The PDK used here is ASAP7 with modified .lib files: the timing, capacitance and power values were changed, while the .lef, .gds and wire RC files are unchanged. All results below are for the modified .lib, and differ from what the original PDK gives.

--- config.mk ---
export PLATFORM = asap7
export DESIGN_NAME = pipe_stage_reg
export DESIGN_NICKNAME = d
export VERILOG_FILES = /design/src/rtl/pipe_stage_reg.sv
export SDC_FILE = /design/constraint.sdc
export NUM_CORES = 1
export LEC_CHECK = 0
export BC_NLDM_LIB_FILES = /design/modified/asap7sc7p5t_AO_RVT_FF_nldm_211120.lib /design/modified/asap7sc7p5t_INVBUF_RVT_FF_nldm_220122.lib /design/modified/asap7sc7p5t_OA_RVT_FF_nldm_211120.lib /design/modified/asap7sc7p5t_SIMPLE_RVT_FF_nldm_211120.lib /design/modified/asap7sc7p5t_SEQ_RVT_FF_nldm_220123.lib
export BUFFER_PORTS_ARGS = -buffer_cell BUFx2_ASAP7_75t_R
export CAP_MARGIN = 10
export CELL_PAD_IN_SITES_DETAIL_PLACEMENT = 1
export CELL_PAD_IN_SITES_GLOBAL_PLACEMENT = 2
export CORE_ASPECT_RATIO = 1.2
export CORE_MARGIN = 1
export CORE_UTILIZATION = 34
export CORNER = BC
export CTS_CLUSTER_DIAMETER = 30
export DETAILED_ROUTE_END_ITERATION = 8
export GPL_ROUTABILITY_DRIVEN = 0
export PLACE_DENSITY_LB_ADDON = 0.1
export SLEW_MARGIN = 20
export SYNTH_ARGS = -nofsm -noshare
export SYNTH_HDL_FRONTEND = slang
export SYNTH_SLANG_ARGS = --single-unit
--- constraint.sdc ---
# times in ps, capacitances in fF
create_clock -name clk -period 211 [get_ports clk]
set_clock_uncertainty 10 [all_clocks]
set_input_delay 21.1 -clock clk [delete_from_list [all_inputs] [get_ports clk]]
set_output_delay 21.1 -clock clk [all_outputs]
set_load 5 [all_outputs]
--- src/rtl/pipe_stage_reg.sv ---
// Pipeline stage register with valid/ready handshake, flush and bubble counter.
// Define PIPE_STAGE_SKID_EN to add a skid register (registered in_ready, two beats held).
module pipe_stage_reg #(
    parameter int                CTRL_W   = 20,
    parameter int                DATA_W   = 128,
    parameter logic [CTRL_W-1:0] NOP_CTRL = '0,
    parameter int                CNT_W    = 16
) (
    input  logic              clk,
    input  logic              reset,
    input  logic              flush,
    input  logic              in_valid,
    output logic              in_ready,
    input  logic [CTRL_W-1:0] in_ctrl,
    input  logic [DATA_W-1:0] in_data,
    output logic              out_valid,
    input  logic              out_ready,
    output logic [CTRL_W-1:0] out_ctrl,
    output logic [DATA_W-1:0] out_data,
    output logic [1:0]        occupancy,
    output logic [CNT_W-1:0]  bubble_cnt
);

    logic              main_valid;
    logic [CTRL_W-1:0] main_ctrl;
    logic [DATA_W-1:0] main_data;
    logic              in_fire;
    logic              out_fire;

    assign in_fire  = in_valid && in_ready;
    assign out_fire = main_valid && out_ready;

`ifdef PIPE_STAGE_SKID_EN
    logic              skid_valid;
    logic [CTRL_W-1:0] skid_ctrl;
    logic [DATA_W-1:0] skid_data;

    // Skid only ever holds a beat while main is full, so in_ready is a pure flop output.
    assign in_ready  = !skid_valid;
    assign occupancy = {1'b0, main_valid} + {1'b0, skid_valid};

    always_ff @(posedge clk) begin
        if (reset) begin
            main_valid <= 1'b0;
            skid_valid <= 1'b0;
            main_ctrl  <= NOP_CTRL;
            main_data  <= '0;
            skid_ctrl  <= NOP_CTRL;
            skid_data  <= '0;
        end else if (flush) begin
            main_valid <= 1'b0;
            skid_valid <= 1'b0;
        end else if (!main_valid) begin
            if (in_fire) begin
                main_valid <= 1'b1;
                main_ctrl  <= in_ctrl;
                main_data  <= in_data;
            end
        end else if (out_fire) begin
            if (skid_valid) begin
                main_ctrl  <= skid_ctrl;
                main_data  <= skid_data;
                skid_valid <= 1'b0;
            end else if (in_fire) begin
                main_ctrl  <= in_ctrl;
                main_data  <= in_data;
            end else begin
                main_valid <= 1'b0;
            end
        end else if (in_fire) begin
            skid_valid <= 1'b1;
            skid_ctrl  <= in_ctrl;
            skid_data  <= in_data;
        end
    end
`else
    // Without a skid register the stage accepts whenever main drains this cycle.
    assign in_ready  = !main_valid || out_ready;
    assign occupancy = {1'b0, main_valid};

    always_ff @(posedge clk) begin
        if (reset) begin
            main_valid <= 1'b0;
            main_ctrl  <= NOP_CTRL;
            main_data  <= '0;
        end else if (flush) begin
            main_valid <= 1'b0;
        end else if (in_fire) begin
            main_valid <= 1'b1;
            main_ctrl  <= in_ctrl;
            main_data  <= in_data;
        end else if (out_fire) begin
            main_valid <= 1'b0;
        end
    end
`endif

    assign out_valid = main_valid;
    assign out_ctrl  = main_valid ? main_ctrl : NOP_CTRL;
    assign out_data  = main_valid ? main_data : '0;

    // Counts cycles where downstream was ready but got nothing; flush leaves it alone.
    always_ff @(posedge clk) begin
        if (reset) begin
            bubble_cnt <= '0;
        end else if (out_ready && !main_valid && (bubble_cnt != '1)) begin
            bubble_cnt <= bubble_cnt + {{(CNT_W-1){1'b0}}, 1'b1};
        end
    end

endmodule
--- asap7_excerpts/config.mk ---
# Some lines of asap7/config.mk
# A value set with ?= is a default, which the design's own settings replace.
export DONT_USE_CELLS          = *x1p*_ASAP7* *xp*_ASAP7*
export DONT_USE_CELLS          += SDF* ICG*
export IO_PLACER_H             ?= M4
export IO_PLACER_V             ?= M5
export PLACE_DENSITY ?= 0.60
export MIN_ROUTING_LAYER       ?= M2
export MIN_CLK_ROUTING_LAYER   ?= M4
export MAX_ROUTING_LAYER       ?= M7
--- asap7_excerpts/tech.lef ---
# Some lines of asap7/lef/asap7_tech_1x_201209.lef
LAYER M1
  TYPE ROUTING ;
  DIRECTION VERTICAL ;
  PITCH 0.036 ;
  WIDTH 0.018 ;
END M1
LAYER M2
  TYPE ROUTING ;
  DIRECTION HORIZONTAL ;
  WIDTH 0.018 ;
  PITCH 0.045 0.036 ;
END M2
LAYER M3
  TYPE ROUTING ;
  DIRECTION VERTICAL ;
  PITCH 0.036 ;
  WIDTH 0.018 ;
END M3
LAYER M4
  TYPE ROUTING ;
  DIRECTION HORIZONTAL ;
  PITCH 0.048 ;
  WIDTH 0.024 ;
END M4
LAYER M5
  TYPE ROUTING ;
  DIRECTION VERTICAL ;
  PITCH 0.048 ;
  WIDTH 0.024 ;
END M5
LAYER M6
  TYPE ROUTING ;
  DIRECTION HORIZONTAL ;
  PITCH 0.064 ;
  WIDTH 0.032 ;
END M6
LAYER M7
  TYPE ROUTING ;
  DIRECTION VERTICAL ;
  PITCH 0.064 ;
  WIDTH 0.032 ;
  TYPE ROUTING ;
  DIRECTION VERTICAL ;
END M7
# Some lines of asap7/lef/asap7sc7p5t_28_R_1x_220121a.lef
SITE asap7sc7p5t
  CLASS CORE ;
  SIZE 0.054 BY 0.270 ;
END asap7sc7p5t
--- asap7_excerpts/setRC.tcl ---
# Some lines of asap7/setRC.tcl
# Resistance in kohm and capacitance in fF, per um of wire. Final timing uses extracted values instead.
set_layer_rc -layer M2 -resistance 4.62311E-02 -capacitance 1.84542E-01
set_layer_rc -layer M3 -resistance 3.63251E-02 -capacitance 1.53955E-01
set_layer_rc -layer M4 -resistance 2.03083E-02 -capacitance 1.89434E-01
set_layer_rc -layer M5 -resistance 1.93005E-02 -capacitance 1.71593E-01
set_layer_rc -layer M6 -resistance 1.18619E-02 -capacitance 1.76146E-01
set_layer_rc -layer M7 -resistance 1.25311E-02 -capacitance 1.47030E-01
set_wire_rc -signal -resistance 3.23151E-02 -capacitance 1.73323E-01
set_wire_rc -clock -resistance 5.13971E-02 -capacitance 1.44549E-01
--- asap7_excerpts/modified/cells.lib ---
/* modified .lib: these are not the original PDK's values */
/* An excerpt, not the whole library; the values are the modified ones that the flow read. It holds,
   for a selection of cell families, the type with the most instances after synthesis (run 1). Some
   cells of the worst setup path after layout (run 1) are included. Some of that path's arcs have
   their delay table, with only the index points near the path's slews and loads. Further tables are
   examples, with their first few index points only. All files have the units and conditions of the
   first. Other cells, attributes and tables are omitted. */
/* /design/modified/asap7sc7p5t_AO_RVT_FF_nldm_211120.lib (modified) */
library (asap7sc7p5t_AO_RVT_FF_nldm_211120) {
  delay_model : table_lookup;
  capacitive_load_unit (1,ff);
  leakage_power_unit : "1pW";
  time_unit : "1ps";
  voltage_unit : "1V";
  input_threshold_pct_fall : 50;
  input_threshold_pct_rise : 50;
  nom_voltage : 0.77;
  output_threshold_pct_fall : 50;
  output_threshold_pct_rise : 50;
  slew_lower_threshold_pct_fall : 10;
  slew_lower_threshold_pct_rise : 10;
  slew_upper_threshold_pct_fall : 90;
  slew_upper_threshold_pct_rise : 90;
  lu_table_template (delay_template_7x7_x1) {
    variable_1 : input_net_transition;
    variable_2 : total_output_net_capacitance;
  }
  cell (AO21x1_ASAP7_75t_R) {
    area : 0.08748;
    leakage_power () {
      value : 66.4322;
    }
    pin (Y) {
      direction : output;
      function : "(A1 * A2) + (B)";
      timing () {
        related_pin : "A1";
        timing_sense : positive_unate;
        timing_type : combinational;
        cell_rise (delay_template_7x7_x1) {
          index_1 ("5, 10");
          index_2 ("0.72, 1.44");
          values ( \
            "8.36774, 9.91141", \
            "8.96356, 10.5097" \
          );
        }
      }
    }
    pin (A1) {
      direction : input;
      capacitance : 0.601408;
    }
    pin (A2) {
      direction : input;
      capacitance : 0.615148;
    }
    pin (B) {
      direction : input;
      capacitance : 0.615429;
    }
  }
}
/* /design/modified/asap7sc7p5t_INVBUF_RVT_FF_nldm_220122.lib (modified) */
library (asap7sc7p5t_INVBUF_RVT_FF_nldm_211120) {
  lu_table_template (delay_template_7x7_x1) {
    variable_1 : input_net_transition;
    variable_2 : total_output_net_capacitance;
  }
  cell (BUFx12f_ASAP7_75t_R) {
    area : 0.26244;
    pin (Y) {
      direction : output;
      function : "A";
      timing () {
        related_pin : "A";
        timing_sense : positive_unate;
        timing_type : combinational;
        cell_fall (delay_template_7x7_x1) {
          index_1 ("10, 20, 40, 80, 160");
          index_2 ("23.04, 46.08, 92.16");
          values ( \
            "17.2419, 22.0595, 31.1926", \
            "20.0699, 24.9006, 34.0281", \
            "24.2992, 29.2141, 38.4106", \
            "30.2692, 35.3319, 44.5789", \
            "38.6884, 43.9378, 53.2431" \
          );
        }
      }
    }
    pin (A) {
      direction : input;
      capacitance : 2.6798;
    }
  }
  cell (BUFx2_ASAP7_75t_R) {
    area : 0.0729;
    leakage_power () {
      value : 51.3174;
    }
    pin (Y) {
      direction : output;
      function : "A";
      timing () {
        related_pin : "A";
        timing_sense : positive_unate;
        timing_type : combinational;
        cell_rise (delay_template_7x7_x1) {
          index_1 ("5, 10, 20");
          index_2 ("5.76, 11.52");
          values ( \
            "17.8996, 25.1164", \
            "19.3305, 26.546", \
            "21.8489, 29.0633" \
          );
        }
      }
    }
    pin (A) {
      direction : input;
      capacitance : 0.594353;
    }
  }
  cell (INVx1_ASAP7_75t_R) {
    area : 0.04374;
    leakage_power () {
      value : 21.8529;
    }
    pin (Y) {
      direction : output;
      function : "!A";
      timing () {
        related_pin : "A";
        timing_sense : negative_unate;
        timing_type : combinational;
        cell_rise (delay_template_7x7_x1) {
          index_1 ("5, 10");
          index_2 ("0.72, 1.44");
          values ( \
            "4.53029, 6.25288", \
            "5.8195, 7.71972" \
          );
        }
      }
    }
    pin (A) {
      direction : input;
      capacitance : 0.663205;
    }
  }
}
/* /design/modified/asap7sc7p5t_OA_RVT_FF_nldm_211120.lib (modified) */
library (asap7sc7p5t_OA_RVT_FF_nldm_211120) {
  lu_table_template (delay_template_7x7_x1) {
    variable_1 : input_net_transition;
    variable_2 : total_output_net_capacitance;
  }
  power_lut_template (power_template_7x7_x1) {
    variable_1 : input_transition_time;
    variable_2 : total_output_net_capacitance;
  }
  cell (OA211x2_ASAP7_75t_R) {
    area : 0.11664;
    leakage_power () {
      value : 69.2181;
    }
    pin (Y) {
      direction : output;
      function : "(A1 * B * C) + (A2 * B * C)";
      timing () {
        related_pin : "A1";
        timing_sense : positive_unate;
        timing_type : combinational;
        cell_rise (delay_template_7x7_x1) {
          index_1 ("5, 10, 20");
          index_2 ("1.44, 2.88");
          values ( \
            "16.6487, 19.1294", \
            "17.8697, 20.268", \
            "20.2204, 22.677" \
          );
        }
      }
      internal_power () {
        related_pin : "C";
        when : "(!A1 * A2 * B)";
        rise_power (power_template_7x7_x1) {
          index_1 ("5, 10, 20");
          index_2 ("1.44, 2.88");
          values ( \
            "0.295083, 0.302797", \
            "0.292346, 0.299799", \
            "0.28895, 0.295246" \
          );
        }
      }
    }
    pin (A1) {
      direction : input;
      capacitance : 0.541166;
    }
    pin (A2) {
      direction : input;
      capacitance : 0.570419;
    }
    pin (B) {
      direction : input;
      capacitance : 0.437017;
    }
    pin (C) {
      direction : input;
      capacitance : 0.447261;
    }
  }
}
/* /design/modified/asap7sc7p5t_SIMPLE_RVT_FF_nldm_211120.lib (modified) */
library (asap7sc7p5t_SIMPLE_RVT_FF_nldm_250407) {
  lu_table_template (delay_template_7x7) {
    variable_1 : input_net_transition;
    variable_2 : total_output_net_capacitance;
  }
  power_lut_template (power_template_7x7) {
    variable_1 : input_transition_time;
    variable_2 : total_output_net_capacitance;
  }
  cell (AND3x1_ASAP7_75t_R) {
    area : 0.08748;
    cell_leakage_power : 35.4653;
    leakage_power () {
      value : 35.4653;
    }
    pin (Y) {
      direction : output;
      function : "(A * B * C)";
      timing () {
        related_pin : "A";
        timing_sense : positive_unate;
        timing_type : combinational;
        cell_rise (delay_template_7x7) {
          index_1 ("5, 10, 20");
          index_2 ("0.72, 1.44");
          values ( \
            "12.3465, 14.3531", \
            "13.3308, 15.3262", \
            "15.2819, 17.2878" \
          );
        }
      }
    }
    pin (A) {
      direction : input;
      capacitance : 0.470392;
    }
    pin (B) {
      direction : input;
      capacitance : 0.440962;
    }
    pin (C) {
      direction : input;
      capacitance : 0.4647;
    }
  }
  cell (NAND2x1_ASAP7_75t_R) {
    area : 0.08748;
    cell_leakage_power : 51.116;
    leakage_power () {
      value : 51.116;
    }
    pin (Y) {
      direction : output;
      function : "(!A) + (!B)";
      timing () {
        related_pin : "A";
        timing_sense : negative_unate;
        timing_type : combinational;
        cell_rise (delay_template_7x7) {
          index_1 ("5, 10");
          index_2 ("0.72, 1.44");
          values ( \
            "5.19581, 6.53732", \
            "6.29397, 7.64349" \
          );
        }
      }
      internal_power () {
        related_pin : "B";
        rise_power (power_template_7x7) {
          index_1 ("5, 10, 20");
          index_2 ("0.72, 1.44, 2.88");
          values ( \
            "0.256402, 0.28033, 0.302224", \
            "0.233854, 0.254614, 0.278761", \
            "0.225882, 0.238302, 0.254964" \
          );
        }
      }
    }
    pin (A) {
      direction : input;
      capacitance : 0.917133;
    }
    pin (B) {
      direction : input;
      capacitance : 0.918467;
    }
  }
  cell (NOR2x1_ASAP7_75t_R) {
    area : 0.08748;
    cell_leakage_power : 26.1476;
    leakage_power () {
      value : 26.1476;
    }
    pin (Y) {
      direction : output;
      function : "(!A * !B)";
      timing () {
        related_pin : "A";
        timing_sense : negative_unate;
        timing_type : combinational;
        cell_rise (delay_template_7x7) {
          index_1 ("20, 40, 80");
          index_2 ("0.72, 1.44");
          values ( \
            "8.91106, 11.0743", \
            "10.875, 13.5368", \
            "13.1602, 16.7204" \
          );
        }
      }
    }
    pin (A) {
      direction : input;
      capacitance : 1.1766;
    }
    pin (B) {
      direction : input;
      capacitance : 1.19253;
    }
  }
  cell (OR4x1_ASAP7_75t_R) {
    area : 0.10206;
    cell_leakage_power : 40.9741;
    leakage_power () {
      value : 40.9741;
    }
    pin (Y) {
      direction : output;
      function : "(A) + (B) + (C) + (D)";
      timing () {
        related_pin : "A";
        timing_sense : positive_unate;
        timing_type : combinational;
        cell_rise (delay_template_7x7) {
          index_1 ("5, 10");
          index_2 ("0.72, 1.44");
          values ( \
            "6.14215, 7.41034", \
            "7.01976, 8.28947" \
          );
        }
      }
    }
    pin (A) {
      direction : input;
      capacitance : 0.702915;
    }
    pin (B) {
      direction : input;
      capacitance : 0.6566;
    }
    pin (C) {
      direction : input;
      capacitance : 0.655197;
    }
    pin (D) {
      direction : input;
      capacitance : 0.674574;
    }
  }
  cell (TIELOx1_ASAP7_75t_R) {
    area : 0.04374;
    cell_leakage_power : 0.668569;
    leakage_power () {
      value : 0.668569;
    }
    pin (L) {
      direction : output;
      function : "0";
    }
  }
}
/* /design/modified/asap7sc7p5t_SEQ_RVT_FF_nldm_220123.lib (modified) */
library (asap7sc7p5t_SEQ_RVT_FF_nldm_220123) {
  lu_table_template (delay_template_7x7) {
    variable_1 : input_net_transition;
    variable_2 : total_output_net_capacitance;
  }
  power_lut_template (passive_power_template_7x1) {
    variable_1 : input_transition_time;
  }
  cell (DFFHQNx1_ASAP7_75t_R) {
    area : 0.2916;
    leakage_power () {
      value : 70.8281;
    }
    pin (QN) {
      direction : output;
      function : "IQN";
    }
    pin (CLK) {
      direction : input;
      capacitance : 0.54811;
      internal_power () {
        when : "(!D * !QN)";
        fall_power (passive_power_template_7x1) {
          index_1 ("5, 10, 20");
          values ( \
            "1.02921, 1.0209, 1.01351" \
          );
        }
      }
    }
    pin (D) {
      direction : input;
      capacitance : 0.652417;
    }
    ff (IQN,IQNN) {
      clocked_on : "CLK";
      next_state : "!D";
    }
  }
  cell (DFFHQNx2_ASAP7_75t_R) {
    area : 0.30618;
    pin (QN) {
      direction : output;
      function : "IQN";
      timing () {
        related_pin : "CLK";
        timing_sense : non_unate;
        timing_type : rising_edge;
        cell_fall (delay_template_7x7) {
          index_1 ("10, 20");
          index_2 ("2.88, 5.76");
          values ( \
            "25.0455, 28.6337", \
            "26.5489, 30.1367" \
          );
        }
      }
    }
    pin (CLK) {
      direction : input;
      capacitance : 0.548057;
    }
    pin (D) {
      direction : input;
      capacitance : 0.652631;
    }
    ff (IQN,IQNN) {
      clocked_on : "CLK";
      next_state : "!D";
    }
  }
}
# results with the modified .lib
---- The excerpt's cells in the synthesized netlist (run 1) ----
instances and area
  cell              count  area of all instances (um^2)
  DFFHQNx1          165    48.114
  OA211x2           152    17.729
  NAND2x1           152    13.297
  NOR2x1            151    13.209
  BUFx2             41     2.989
  INVx1             21     0.919
  OR4x1             8      0.816
  AND3x1            8      0.700
  AO21x1            7      0.612
  BUFx12f           1      0.262
  TIELOx1           1      0.044
  other types (24)  72     8.879
  all cells         779    107.571

---- Worst setup path after layout (run 1), arc by arc ----
Extracted parasitics: loads include the wires, and delays are computed at the effective capacitance, not at the whole load.
launch
  path type ............................... register -> output
  launch clock arrival .................... 60.1 ps
arc by arc
  cell      pins       edges         wire delay to the input (ps)  input transition (ps)  load capacitance (fF)  arc delay (ps)  output arrival (ps)
  DFFHQNx2  CLK -> QN  rise -> fall  0.0                           14.5                   5.45                   28.7            88.8
  BUFx12f   A -> Y     fall -> fall  0.3                           15.8                   53.93                  19.9            109.0
  BUFx12f   A -> Y     fall -> fall  9.3                           41.5                   26.60                  24.0            142.3
  NOR2x1    A -> Y     fall -> rise  4.3                           21.7                   0.85                   9.5             156.1
  BUFx2     A -> Y     rise -> rise  0.1                           9.8                    6.15                   18.8            175.0
at the end point
  arrival ................................. 176.8 ps
  data required time ...................... 179.9 ps
  setup slack ............................. 3.1 ps

# results with the modified .lib
==> flow_summary.rst, run 1 <==
.. list-table::
   :header-rows: 1

   * - Metric
     - Value
   * - Vias per cell
     - ~6
   * - Port bufs
     - about 320
   * - Final standard cell count with taps included and fillers excluded
     - around 1.7k
   * - Area taken by flip-flops and latches
     - between 40 and 50 µm²
   * - Synth-to-layout area growth
     - 59.6%
   * - Placed insts
     - 1187
   * - Worst IR Drop VDD
     - 9450 µV
   * - Horizontal extent of the die
     - about 18 µm
   * - Number of sinks driven by the clock tree
     - about 170
   * - Power per unit of standard cell area
     - roughly 24000 nW/µm²
   * - Yosys reg bits
     - 165
   * - Overall Power
     - 4.14 mW
   * - Post-synthesis cell count
     - just under 800
   * - Number of core rows
     - between 70 and 80
   * - I/O pin cnt
     - 321
   * - Synthesis Warnings
     - 1
   * - Post-layout worst setup margin
     - 3.11 ps
   * - Number of buffers inserted by post-CTS setup repair
     - 0
   * - Via count of the first global-routing pass
     - between 9k and 10k
   * - Clock period minus final worst setup slack
     - approximately 210 ps
   * - Deepest level of the CTS H-tree
     - 4
   * - Flop2flop setup slack
     - slightly below 30 ps
   * - Net count of the finished layout
     - roughly 1.7k
   * - Critical-path top delay cell
     - DFFHQNx2_ASAP7_75t_R
   * - Finished Core Util
     - 0.553
   * - Number of hold violations in the final report
     - 0
   * - Largest area contributor in the netlist
     - DFFHQNx1_ASAP7_75t_R
   * - Top achievable clock speed
     - between 4000 and 5000 MHz
   * - Count of buffer and inverter cells on the critical path
     - 3
   * - Via total after detailed routing
     - a little over 10k
   * - Final cycle utilization of the critical path
     - 0.985
   * - Top cells by count, synth
     - 165 x DFFHQNx1_ASAP7_75t_R, 152 x NAND2x1_ASAP7_75t_R, 152 x OA211x2_ASAP7_75t_R
   * - All-Layer GR Usage
     - 0.0952
   * - Data arrival at the endpoint of the critical path
     - around 180 ps
   * - Die area
     - around 400 µm²
   * - RSZ-0062 raised after global routing
     - true
   * - Proportion of synthesized flip-flops having asynchronous set or reset
     - 0
   * - Initial standard-cell utilization of the core
     - 0.346
   * - Count of filler cells inserted in the layout
     - ~2.4k
   * - Prevailing post-synth register cell
     - DFFHQNx1_ASAP7_75t_R
   * - Endpoint of the worst hold-timing path
     - main_data[61]
   * - Critical path endpoint category
     - output pin
   * - Endpoint required time on the critical path
     - 180 ps
   * - Place WS
     - about 40 ps
   * - Number of distinct library cells after synthesis
     - 35
   * - Critical R2R Capture
     - main_data[56]
   * - Post-route cell area
     - 172 µm²
   * - Post-synthesis instance area
     - 108 µm²
   * - Most frequent cell after synthesis
     - DFFHQNx1_ASAP7_75t_R
   * - Total wirelength of the detailed-routed design
     - roughly 3400 µm
   * - Sequential cell area fraction in the yosys report
     - 0.447
   * - Worst Path Class, Setup
     - flip-flop to output pin
   * - Total area of multi-input combinational cells
     - 51.6 µm²
   * - Drt pass-1 iters
     - 4
   * - Total clock buffers created by CTS
     - 17
   * - Clock root buffer
     - BUFx4_ASAP7_75t_R
   * - Family of cells with the greatest summed delay on the critical path
     - buffers and inverters
   * - Number of diodes added for antenna fixing
     - 0
   * - Synthesized net count
     - 932
   * - HP Start
     - in_data[61]
   * - Largest net degree at the start of global routing
     - 77
   * - Accumulated negative setup slack
     - 0 ps
   * - Max-cap violations
     - 0
   * - LEAKAGE
     - 61.9 nW
   * - Clock edge transition at the registers on the reported setup and hold paths
     - between 10 and 15 ps
   * - Hold crit path type
     - input pin to flip-flop
   * - Initial drt markers
     - 210
   * - Overall overflow remaining after global route
     - 0
   * - Detailed placer's ending HPWL
     - about 2100 µm
   * - Clock insertion delay at the later pin of the skew report
     - 60 ps
   * - Area share of the largest cell type after synthesis
     - 0.447
   * - Critical-path maximum fanout
     - 29
   * - Post-synthesis average cell area
     - between 0.1 and 0.15 µm²
   * - Status
     - completed
   * - CP startpoint kind
     - flip-flop
   * - Worst reg2reg startpoint
     - out_valid
   * - Critical-path cell list
     - BUFx12f, BUFx12f, NOR2x1, BUFx2
   * - Transition time of the tightest slew-check pin
     - 144 ps
   * - CTS max path bufs
     - 2
   * - Cell type with the highest occurrence count on the critical path
     - BUFx12f_ASAP7_75t_R
   * - Global-route wire length before repair
     - ~4700 µm
   * - Biggest area contributors in the synthesized netlist
     - DFFHQNx1_ASAP7_75t_R 45%, OA211x2_ASAP7_75t_R 16%, NAND2x1_ASAP7_75t_R 12%
   * - Number of cell instances on the worst register-to-register path
     - 5
   * - Worst hold path stage count
     - 5
   * - Post-Route Hold Slack
     - a little under 4 ps
   * - Die span in y
     - around 21 µm
   * - Share of post-route cells with drive strength above 1
     - 0.653
   * - Post-route DRC violation count
     - 0
   * - Max Transition Viols Final
     - 0
   * - Average wire length per cell after detail routing
     - between 2 and 2.5 µm
   * - Core area
     - roughly 310 µm²
   * - Antenna Nets Post-Route
     - 0
   * - Total setup violations reported at the end of the flow
     - 0
   * - Critical Path Max Stage Delay
     - 29 ps
   * - Headroom to the max-slew limit
     - 0.551
   * - DP Area
     - 130 µm²
   * - Clock tree from TritonCTS
     - built
-- area by class of cell --
cell class              count  share of cell area
inverters                  21             0.00543
tie cells                   1            0.000255
flip-flops and latches    165               0.280
clock buffers              25              0.0318
clock inverters             4             0.00187
repair buffers            804               0.356
multi-input cells         518               0.300
well taps                 142              0.0241
-- logic make-up (layout without fill, tap and decap cells) --
kind of cell    count (synthesis)  in the layout  synth area share
simple gates                  346            346             0.291
flops                         165            165             0.447
compound gates                172            172             0.187
buf+inv                        95            854            0.0735
other cells                     1              1          0.000407
-- power breakdown --
group | switching, mW | total (mW) | internal (mW)
clock network | 0.475 | 1.54 | 1.06
registers | 0.0667 | 1.87 | 1.80
logic | 0.251 | 0.738 | 0.487
total | 0.793 | 4.14 | 3.35
-- layer usage --
layer  GRT usage  vias up  wire length [µm]
M4        0.0504      193               390
M1             -     4131                 -
M6             0        0                 0
M7             0        -                 0
M5        0.0502        0               181
M2         0.194     5398              1190
M3         0.177      578              1680
-- state kept, by name, indices dropped and copies added (netlist names) --
register	cells
bubble_cnt	16
main_ctrl	20
main_data	128
out_valid	1
-- worst max path at each step --
stage,from,to,slack [ps],cells after the start
after floorplan,out_valid,occupancy[0],43,5
after global placement,out_ready,main_data[59],41,6
after detailed placement,out_ready,main_data[62],40,6
after CTS,out_valid,out_data[26],-3,4
after global routing,out_valid,out_data[77],-4,4
final,out_valid,out_data[76],3,4
-- what timing repair did --
| item | in CTS | in global routing |
|---|---|---|
| gates cloned | 0 | 5 |
| gates resized for setup | 8 | 21 |
| hold endpoints to repair | 159 | 71 |
| hold buffers | 244 | 215 |
| endpoints found under the setup margin | 134 | 130 |
-- cell usage in the layout (no fill, tap or decap), drive strengths merged, types with 5 or more instances in the layout --
master,n
NOR3,5
OR4,9
INV,25
AO21,7
OR3,5
BUF,829
NAND2,152
AND3,8
DFFHQN,165
NOR2,152
OA211,152
-- worst min-delay path: stages --
cell and delay (ps):
BUFx2_ASAP7_75t_R 10, BUFx2_ASAP7_75t_R 11, BUFx2_ASAP7_75t_R 11, OA211x2_ASAP7_75t_R 18, BUFx2_ASAP7_75t_R 12
(Power assumes the default switching activity.)
==> run 2: changes to the inputs <==
--- a/config.mk
+++ b/config.mk
@@ -5,9 +5,9 @@
 export SDC_FILE = /design/constraint.sdc
 export NUM_CORES = 1
 export LEC_CHECK = 0
+export ABC_AREA = 1
 export BC_NLDM_LIB_FILES = /design/modified/asap7sc7p5t_AO_RVT_FF_nldm_211120.lib /design/modified/asap7sc7p5t_INVBUF_RVT_FF_nldm_220122.lib /design/modified/asap7sc7p5t_OA_RVT_FF_nldm_211120.lib /design/modified/asap7sc7p5t_SIMPLE_RVT_FF_nldm_211120.lib /design/modified/asap7sc7p5t_SEQ_RVT_FF_nldm_220123.lib
 export BUFFER_PORTS_ARGS = -buffer_cell BUFx2_ASAP7_75t_R
-export CAP_MARGIN = 10
 export CELL_PAD_IN_SITES_DETAIL_PLACEMENT = 1
 export CELL_PAD_IN_SITES_GLOBAL_PLACEMENT = 2
 export CORE_ASPECT_RATIO = 1.2
# results with the modified .lib
==> flow_summary.rst, run 2 <==
.. list-table::
   :header-rows: 1

   * - Metric
     - Value
   * - Vias per cell
     - 6.00 (was 6.13)
   * - Final cycle utilization of the critical path
     - 1.04 (was 0.985)
   * - Overall overflow remaining after global route
     - 0 (unchanged)
   * - Most common cell after layout, fill and taps aside
     - BUFx2_ASAP7_75t_R (unchanged)
   * - Post-synthesis average cell area
     - 0.135 µm² (was 0.138 µm²)
   * - Net count of the finished layout
     - 1704 (was 1681)
   * - Total setup violations reported at the end of the flow
     - 17 (was 0)
   * - Headroom to the max-slew limit
     - 0.604 (was 0.551)
   * - Via count of the first global-routing pass
     - 9311 (was 9175)
   * - Antenna Nets Post-Route
     - 0 (unchanged)
   * - Area share of fa/ha/maj cells after synthesis
     - 0 (unchanged)
   * - Drt pass-1 iters
     - 4 (unchanged)
   * - Post-Route Hold Slack
     - 2.00 ps (was 3.85 ps)
   * - Deepest level of the CTS H-tree
     - 4 (unchanged)
   * - Post-synthesis simple-gate area fraction
     - 0.303 (was 0.291)
   * - Max Used Layer
     - M5 (unchanged)
   * - Total M3 wirelength after detailed routing
     - 1590 µm (was 1680 µm)
   * - Yosys reg bits
     - 165 (unchanged)
   * - Synth-to-layout area growth
     - 58.8% (was 59.6%)
   * - Number of sinks driven by the clock tree
     - 165 (unchanged)
   * - Critical-path top delay cell
     - DFFHQNx2_ASAP7_75t_R (unchanged)
   * - Largest reg by FF count
     - main_data (unchanged)
   * - Critical-path maximum fanout
     - 45 (was 29)
   * - All-Layer GR Usage
     - 0.0946 (was 0.0952)
   * - Share of post-route cells with drive strength above 1
     - 0.636 (was 0.653)
   * - Combinational family with the most area after synthesis
     - simple AND/OR/NAND/NOR gates (unchanged)
   * - Average wire length per cell after detail routing
     - 1.96 µm (was 2.05 µm)
   * - Critical-path cell list
     - BUFx12f, NOR2x1, BUFx2 (was BUFx12f, BUFx12f, NOR2x1, BUFx2)
   * - Largest net degree at the start of global routing
     - 63 (was 77)
   * - Critical path endpoint category
     - output pin (unchanged)
   * - CP startpoint kind
     - flip-flop (unchanged)
   * - Clock edge transition at the registers on the reported setup and hold paths
     - 13 ps (was 14 ps)
   * - LEAKAGE
     - 61.4 nW (was 61.9 nW)
   * - Die span in y
     - 21.6 µm (was 21.5 µm)
   * - M2 Wirelength
     - 1270 µm (was 1190 µm)
   * - Number of diodes added for antenna fixing
     - 0 (unchanged)
   * - Transition time of the tightest slew-check pin
     - 127 ps (was 144 ps)
   * - Die area
     - 398 µm² (was 392 µm²)
   * - Power per unit of standard cell area
     - 24600 nW/µm² (was 24100 nW/µm²)
   * - Prevailing post-synth register cell
     - DFFHQNx1_ASAP7_75t_R (unchanged)
   * - Post-synthesis cell count
     - 810 (was 779)
   * - Synthesized net count
     - 963 (was 932)
   * - Violated checks
     - negative setup slack
   * - Sequential cell area fraction in the yosys report
     - 0.440 (was 0.447)
   * - Flop2flop setup slack
     - 16 ps (was 29 ps)
   * - Via total after detailed routing
     - 10.3k (about the same)
   * - Endpoint required time on the critical path
     - 180 ps (about the same)
   * - Number of distinct library cells after synthesis
     - 25 (was 35)
   * - Most frequent cell after synthesis
     - NAND2x1_ASAP7_75t_R (was DFFHQNx1_ASAP7_75t_R)
   * - Largest area contributor in the netlist
     - DFFHQNx1_ASAP7_75t_R (unchanged)
   * - Sum of M4 wire segment lengths after detailed routing
     - 326 µm (was 390 µm)
   * - Critical Path Max Stage Delay
     - 31 ps (was 29 ps)
   * - Port bufs
     - 319 (unchanged)
   * - Detailed placer's ending HPWL
     - 2140 µm (was 2150 µm)
   * - Data arrival at the endpoint of the critical path
     - 189 ps (was 177 ps)
   * - Clock insertion delay at the later pin of the skew report
     - 60 ps (about the same)
   * - Clock period minus final worst setup slack
     - 220 ps (was 208 ps)
   * - Max-cap violations
     - 0 (unchanged)
   * - Hold crit path type
     - input pin to flip-flop (unchanged)
   * - Number of core rows
     - 72 (was 71)
   * - I/O pin cnt
     - 321 (unchanged)
   * - CTS max path bufs
     - 2 (unchanged)
   * - Post-route DRC violation count
     - 0 (unchanged)
   * - Final standard cell count with taps included and fillers excluded
     - 1708 (was 1680)
   * - Initial drt markers
     - 152 (was 210)
   * - Biggest regs
     - main_data (128), main_ctrl (20), bubble_cnt (16) (unchanged)
   * - Top achievable clock speed
     - 4540 MHz (was 4810 MHz)
   * - Count of filler cells inserted in the layout
     - 2450 (was 2399)
   * - Synthesis Warnings
     - 1 (unchanged)
   * - Flip-flop count of the largest register after layout
     - 128 (unchanged)
   * - Place WS
     - 47.1 ps (was 40.2 ps)
   * - Core area
     - 317 µm² (was 311 µm²)
   * - Xor and xnor fraction of the mapped netlist area
     - 0.00587 (was 0)
   * - Worst Path Class, Setup
     - flip-flop to output pin (unchanged)
   * - Worst IR Drop VDD
     - 12600 µV (was 9450 µV)
   * - Family of cells with the greatest summed delay on the critical path
     - buffers and inverters (unchanged)
   * - Area share of the largest cell type after synthesis
     - 0.440 (was 0.447)
   * - Biggest area contributors in the synthesized netlist
     - DFFHQNx1_ASAP7_75t_R 44%, OA211x2_ASAP7_75t_R 16%, NAND2x1_ASAP7_75t_R 15% (was DFFHQNx1_ASAP7_75t_R 45%, OA211x2_ASAP7_75t_R 16%, NAND2x1_ASAP7_75t_R 12%)
   * - Max Transition Viols Final
     - 0 (unchanged)
   * - Clock tree from TritonCTS
     - built (unchanged)
   * - Total clock buffers created by CTS
     - 17 (unchanged)
   * - Most used cells in the layout excluding fill and tap cells
     - 772 x BUFx2_ASAP7_75t_R, 183 x NAND2x1_ASAP7_75t_R, 164 x DFFHQNx1_ASAP7_75t_R (was 781 x BUFx2_ASAP7_75t_R, 164 x DFFHQNx1_ASAP7_75t_R, 152 x NAND2x1_ASAP7_75t_R, 152 x OA211x2_ASAP7_75t_R, 151 x NOR2x1_ASAP7_75t_R)
   * - Proportion of synthesized flip-flops having asynchronous set or reset
     - 0 (unchanged)
   * - Number of hold violations in the final report
     - 0 (unchanged)
   * - Initial standard-cell utilization of the core
     - 0.345 (was 0.346)
   * - Complex-gate fraction of the synthesized area
     - 0.182 (was 0.187)
   * - Total wirelength of the detailed-routed design
     - 3350 µm (was 3440 µm)
   * - Post-layout worst setup margin
     - -9.05 ps (was 3.11 ps)
   * - Top cells by count, synth
     - 183 x NAND2x1_ASAP7_75t_R, 167 x NOR2x1_ASAP7_75t_R, 165 x DFFHQNx1_ASAP7_75t_R (was 165 x DFFHQNx1_ASAP7_75t_R, 152 x NAND2x1_ASAP7_75t_R, 152 x OA211x2_ASAP7_75t_R)
   * - Placed insts
     - 1223 (was 1187)
   * - Count of buffer and inverter cells on the critical path
     - 2 (was 3)
   * - Global-route wire length before repair
     - 4800 µm (was 4730 µm)
   * - Clock root buffer
     - BUFx4_ASAP7_75t_R (unchanged)
   * - Status
     - finished with violations (was completed)
   * - Post-synthesis instance area
     - 109 µm² (was 108 µm²)
   * - Horizontal extent of the die
     - 18.4 µm (was 18.2 µm)
run 2: stage by stage:
step                setup TNS (ps)  instance area [µm²]  total power, mW   util
global route                  -288                  174             4.35  0.548
detailed placement               0                  133             2.37  0.421
global placement                 0                  133             2.36  0.421
CTS                              0                  158             4.16  0.499
finish                       -86.1                  174             4.27  0.548
floorplan                        0                  109             2.24      -
run 2: what timing repair did:
action	CTS	global route
endpoints found under the hold margin	164	80
setup buffers	0	1
setup endpoints to repair	25	77
hold buffers	252	200
gates resized for setup	3	14
gates cloned	0	0
run 2: power by group:
| group | switching [mW] | internal [mW] | leakage, nW | total (mW) |
|---|---|---|---|---|
| logic | 0.255 | 0.475 | 45.2 | 0.730 |
| registers | 0.0694 | 1.80 | 12.6 | 1.87 |
| clock network | 0.504 | 1.17 | 3.66 | 1.67 |
| total | 0.828 | 3.45 | 61.4 | 4.27 |
run 2: final timing paths:
check,startpoint,cells after the start,to
worst min register to register,bubble_cnt[15],1,bubble_cnt[15]
worst max-delay path,out_valid,3,out_data[45]
worst min-delay path,out_ready,6,bubble_cnt[4]
worst max register to register,out_valid,8,main_data[2]
run 2: area by class of cell:
class / instances / area, µm² / share of cell area
clock buffer: 26 / 5.98 / 0.0344
clock inverter: 6 / 0.496 / 0.00285
inverter: 32 / 1.44 / 0.00831
multi-input combinational: 543 / 54.3 / 0.313
sequential: 165 / 48.1 / 0.277
tap: 144 / 4.20 / 0.0242
tie: 1 / 0.0437 / 0.000252
timing repair buffer: 791 / 59.0 / 0.340
run 2: cell families (layout without fill, tap and decap cells):
group,Yosys count,in the layout
buffers and inverters,101,855
other,1,1
xor gates and xnor gates,4,4
and+or+nand+nor,368,368
DFF,165,165
AOI/OAI and AO/OA,171,171
run 2: per-layer routing:
| layer | vias to the layer above | global-route usage |
|---|---|---|
| M3 | 537 | 0.175 |
| M4 | 162 | 0.0526 |
| M6 | 0 | 0 |
| M1 | 4159 | - |
| M2 | 5396 | 0.200 |
| M5 | 0 | 0.0389 |
| M7 | - | 0 |
run 2: worst min-delay path, cell delays in order:
cell and delay, ps:
BUFx2_ASAP7_75t_R 10, BUFx2_ASAP7_75t_R 13, NAND2x1_ASAP7_75t_R 10, NOR2x1_ASAP7_75t_R 11, AO21x1_ASAP7_75t_R 10, AOI21x1_ASAP7_75t_R 3
==> run 3: changes to the inputs <==
--- a/config.mk
+++ b/config.mk
@@ -12,7 +12,7 @@
 export CELL_PAD_IN_SITES_GLOBAL_PLACEMENT = 2
 export CORE_ASPECT_RATIO = 1.2
 export CORE_MARGIN = 1
-export CORE_UTILIZATION = 34
+export CORE_UTILIZATION = 28
 export CORNER = BC
 export CTS_CLUSTER_DIAMETER = 30
 export DETAILED_ROUTE_END_ITERATION = 8
==> constraint.sdc (replaced) <==
# times in ps, capacitances in fF
create_clock -name clk -period 190 [get_ports clk]
set_clock_uncertainty 10 [all_clocks]
set_input_delay 19 -clock clk [delete_from_list [all_inputs] [get_ports clk]]
set_output_delay 19 -clock clk [all_outputs]
set_load 5 [all_outputs]
# results with the modified .lib
==> flow_summary.rst, run 3 (synthesis gave the netlist of run 2 again) <==
.. list-table::
   :header-rows: 1

   * - Metric
     - Value
   * - Critical-path maximum fanout
     - 18 (was 45)
   * - Final cycle utilization of the critical path
     - 0.992
   * - Critical Path Max Stage Delay
     - 26 ps (was 31 ps)
   * - Via count of the first global-routing pass
     - 9561 (was 9311)
   * - Overall Power
     - 5.00 mW (was 4.27 mW)
   * - Post-Route Hold Slack
     - 4.94 ps (was 2.00 ps)
   * - Most used cells in the layout excluding fill and tap cells
     - 685 x BUFx2_ASAP7_75t_R, 183 x NAND2x1_ASAP7_75t_R, 165 x NOR2x1_ASAP7_75t_R (was 772 x BUFx2_ASAP7_75t_R, 183 x NAND2x1_ASAP7_75t_R, 164 x DFFHQNx1_ASAP7_75t_R)
   * - Clock insertion delay at the later pin of the skew report
     - 56 ps (was 60 ps)
   * - Worst IR Drop VDD
     - 11900 µV (was 12600 µV)
   * - Largest reg by FF count
     - main_data (unchanged)
   * - Vias per cell
     - 5.87 (was 6.00)
   * - Clock root buffer
     - BUFx8_ASAP7_75t_R (was BUFx4_ASAP7_75t_R)
   * - Clock period minus final worst setup slack
     - about 190 ps
   * - Via total after detailed routing
     - 10.2k (was 10.3k)
   * - Global-route wire length before repair
     - 5060 µm (was 4800 µm)
   * - Total setup violations reported at the end of the flow
     - 0 (was 17)
   * - Data arrival at the endpoint of the critical path
     - 160 ps (was 189 ps)
   * - Clock edge transition at the registers on the reported setup and hold paths
     - 10 ps (was 13 ps)
   * - Count of filler cells inserted in the layout
     - 2723 (was 2450)
   * - Total M3 wirelength after detailed routing
     - 1570 µm (was 1590 µm)
   * - Number of hold violations in the final report
     - 0 (unchanged)
   * - Hold crit path type
     - input pin to flip-flop (unchanged)
   * - Family of cells with the greatest summed delay on the critical path
     - buffers and inverters (unchanged)
   * - Die span in y
     - 23.6 µm (was 21.6 µm)
   * - Post-route DRC violation count
     - 0 (unchanged)
   * - Place WS
     - 33.3 ps (was 47.1 ps)
   * - Initial standard-cell utilization of the core
     - 0.285 (was 0.345)
   * - I/O pin cnt
     - 321 (unchanged)
   * - Biggest regs
     - main_data (128), main_ctrl (20), bubble_cnt (16) (unchanged)
   * - Number of sinks driven by the clock tree
     - 165 (unchanged)
   * - Core area
     - 384 µm² (was 317 µm²)
   * - CP startpoint kind
     - flip-flop (unchanged)
   * - Average wire length per cell after detail routing
     - 2.00 µm (was 1.96 µm)
   * - Synth-to-layout area growth
     - 63.6% (was 58.8%)
   * - Die area
     - 474 µm² (was 398 µm²)
   * - Number of core rows
     - 79 (was 72)
   * - Antenna Nets Post-Route
     - 0 (unchanged)
   * - Deepest level of the CTS H-tree
     - 4 (unchanged)
   * - Number of diodes added for antenna fixing
     - 0 (unchanged)
   * - Post-layout worst setup margin
     - 1.47 ps (was -9.05 ps)
   * - All-Layer GR Usage
     - 0.0848 (was 0.0946)
   * - Initial drt markers
     - 143 (was 152)
   * - Power per unit of standard cell area
     - 27900 nW/µm² (was 24600 nW/µm²)
   * - CTS max path bufs
     - 2 (unchanged)
   * - Drt pass-1 iters
     - 3 (was 4)
   * - LEAKAGE
     - 66.8 nW (was 61.4 nW)
   * - M2 Wirelength
     - 1340 µm (was 1270 µm)
   * - Headroom to the max-slew limit
     - 0.713 (was 0.604)
   * - Clock tree from TritonCTS
     - built (unchanged)
   * - Share of post-route cells with drive strength above 1
     - 0.635 (was 0.636)
   * - Critical-path top delay cell
     - DFFHQNx2_ASAP7_75t_R (unchanged)
   * - Total clock buffers created by CTS
     - 17 (unchanged)
   * - Net count of the finished layout
     - 1720 (was 1704)
   * - Horizontal extent of the die
     - 20.0 µm (was 18.4 µm)
   * - Detailed placer's ending HPWL
     - 2300 µm (was 2140 µm)
   * - Top achievable clock speed
     - ~5300 MHz
   * - Accumulated negative setup slack
     - 0 ps (was -86.1 ps)
   * - Max-cap violations
     - 0 (unchanged)
   * - Worst Path Class, Setup
     - flip-flop to output pin (unchanged)
   * - Total wirelength of the detailed-routed design
     - 3470 µm (was 3350 µm)
   * - Count of buffer and inverter cells on the critical path
     - 3 (was 2)
   * - Overall overflow remaining after global route
     - 0 (unchanged)
   * - Status
     - completed (was finished with violations)
   * - Max Transition Viols Final
     - 0 (unchanged)
   * - Transition time of the tightest slew-check pin
     - 91.9 ps (was 127 ps)
   * - Largest net degree at the start of global routing
     - 71 (was 63)
   * - Endpoint required time on the critical path
     - 161 ps (was 180 ps)
   * - Port bufs
     - 319 (unchanged)
   * - RSZ-0062 raised after global routing
     - true
   * - Flip-flop count of the largest register after layout
     - 128 (unchanged)
   * - Sum of M4 wire segment lengths after detailed routing
     - 376 µm (was 326 µm)
   * - Critical-path cell list
     - BUFx16f, BUFx12f, NOR2x1, BUFx2 (was BUFx12f, NOR2x1, BUFx2)
   * - Most common cell after layout, fill and taps aside
     - BUFx2_ASAP7_75t_R (unchanged)
   * - Critical path endpoint category
     - output pin (unchanged)
## run 3: timing repair
| item | 4_1_cts | 5_1_grt |
|---|---|---|
| gates resized for setup | 33 | 95 |
| cloned | 6 | 1 |
| hold buffers | 258 | 194 |
| setup endpoints to repair | 139 | 105 |
| hold endpoints to repair | 165 | 79 |
| setup buffers | 1 | 0 |
## run 3: area by class of cell
class                      instances  area (µm²)  area share
sequential                       165        48.1       0.269
tap                              158        4.61      0.0257
clock buffer                      26        6.82      0.0381
clock inverter                     6       0.437     0.00244
tie                                1      0.0437    0.000244
timing repair buffer             807        63.6       0.355
inverter                          32        1.46     0.00815
multi-input combinational        543        53.8       0.301
## run 3: tightest hold or removal path: stages
cell,delay [ps]
BUFx2_ASAP7_75t_R,9
BUFx2_ASAP7_75t_R,10
BUFx2_ASAP7_75t_R,12
BUFx3_ASAP7_75t_R,20
AOI21x1_ASAP7_75t_R,6
## run 3: routing by layer
layer  part of all wire  track usage  up-vias
M7                    0            0        -
M6                    0            0        0
M5                0.053       0.0416        0
M4                 0.11       0.0524      152
M3                 0.45        0.150      501
M2                 0.39        0.178     5365
M1                    -            -     4191
## run 3: final timing paths
kind	slack (ps)	startpoint	end	cells after the start
worst max-delay path	1	out_valid	out_ctrl[2]	4
worst min-delay path	5	reset	bubble_cnt[9]	5
worst max register to register	7	out_valid	main_data[65]	7
worst min register to register	12	bubble_cnt[15]	bubble_cnt[15]	1
## run 3: through the flow
stage	util	instances	cell area, µm²
after floorplan	-	810	109
after global placement	0.351	1246	135
after detailed placement	0.351	1246	135
after CTS	0.426	1543	163
after global routing	0.467	1738	179
final	0.467	1738	179
## run 3: report_power, final
part	total, mW	switching, mW	internal (mW)
Combinational	0.850	0.288	0.562
Sequential	2.08	0.0734	2.01
Clock	2.07	0.604	1.46
Total	5.00	0.965	4.03
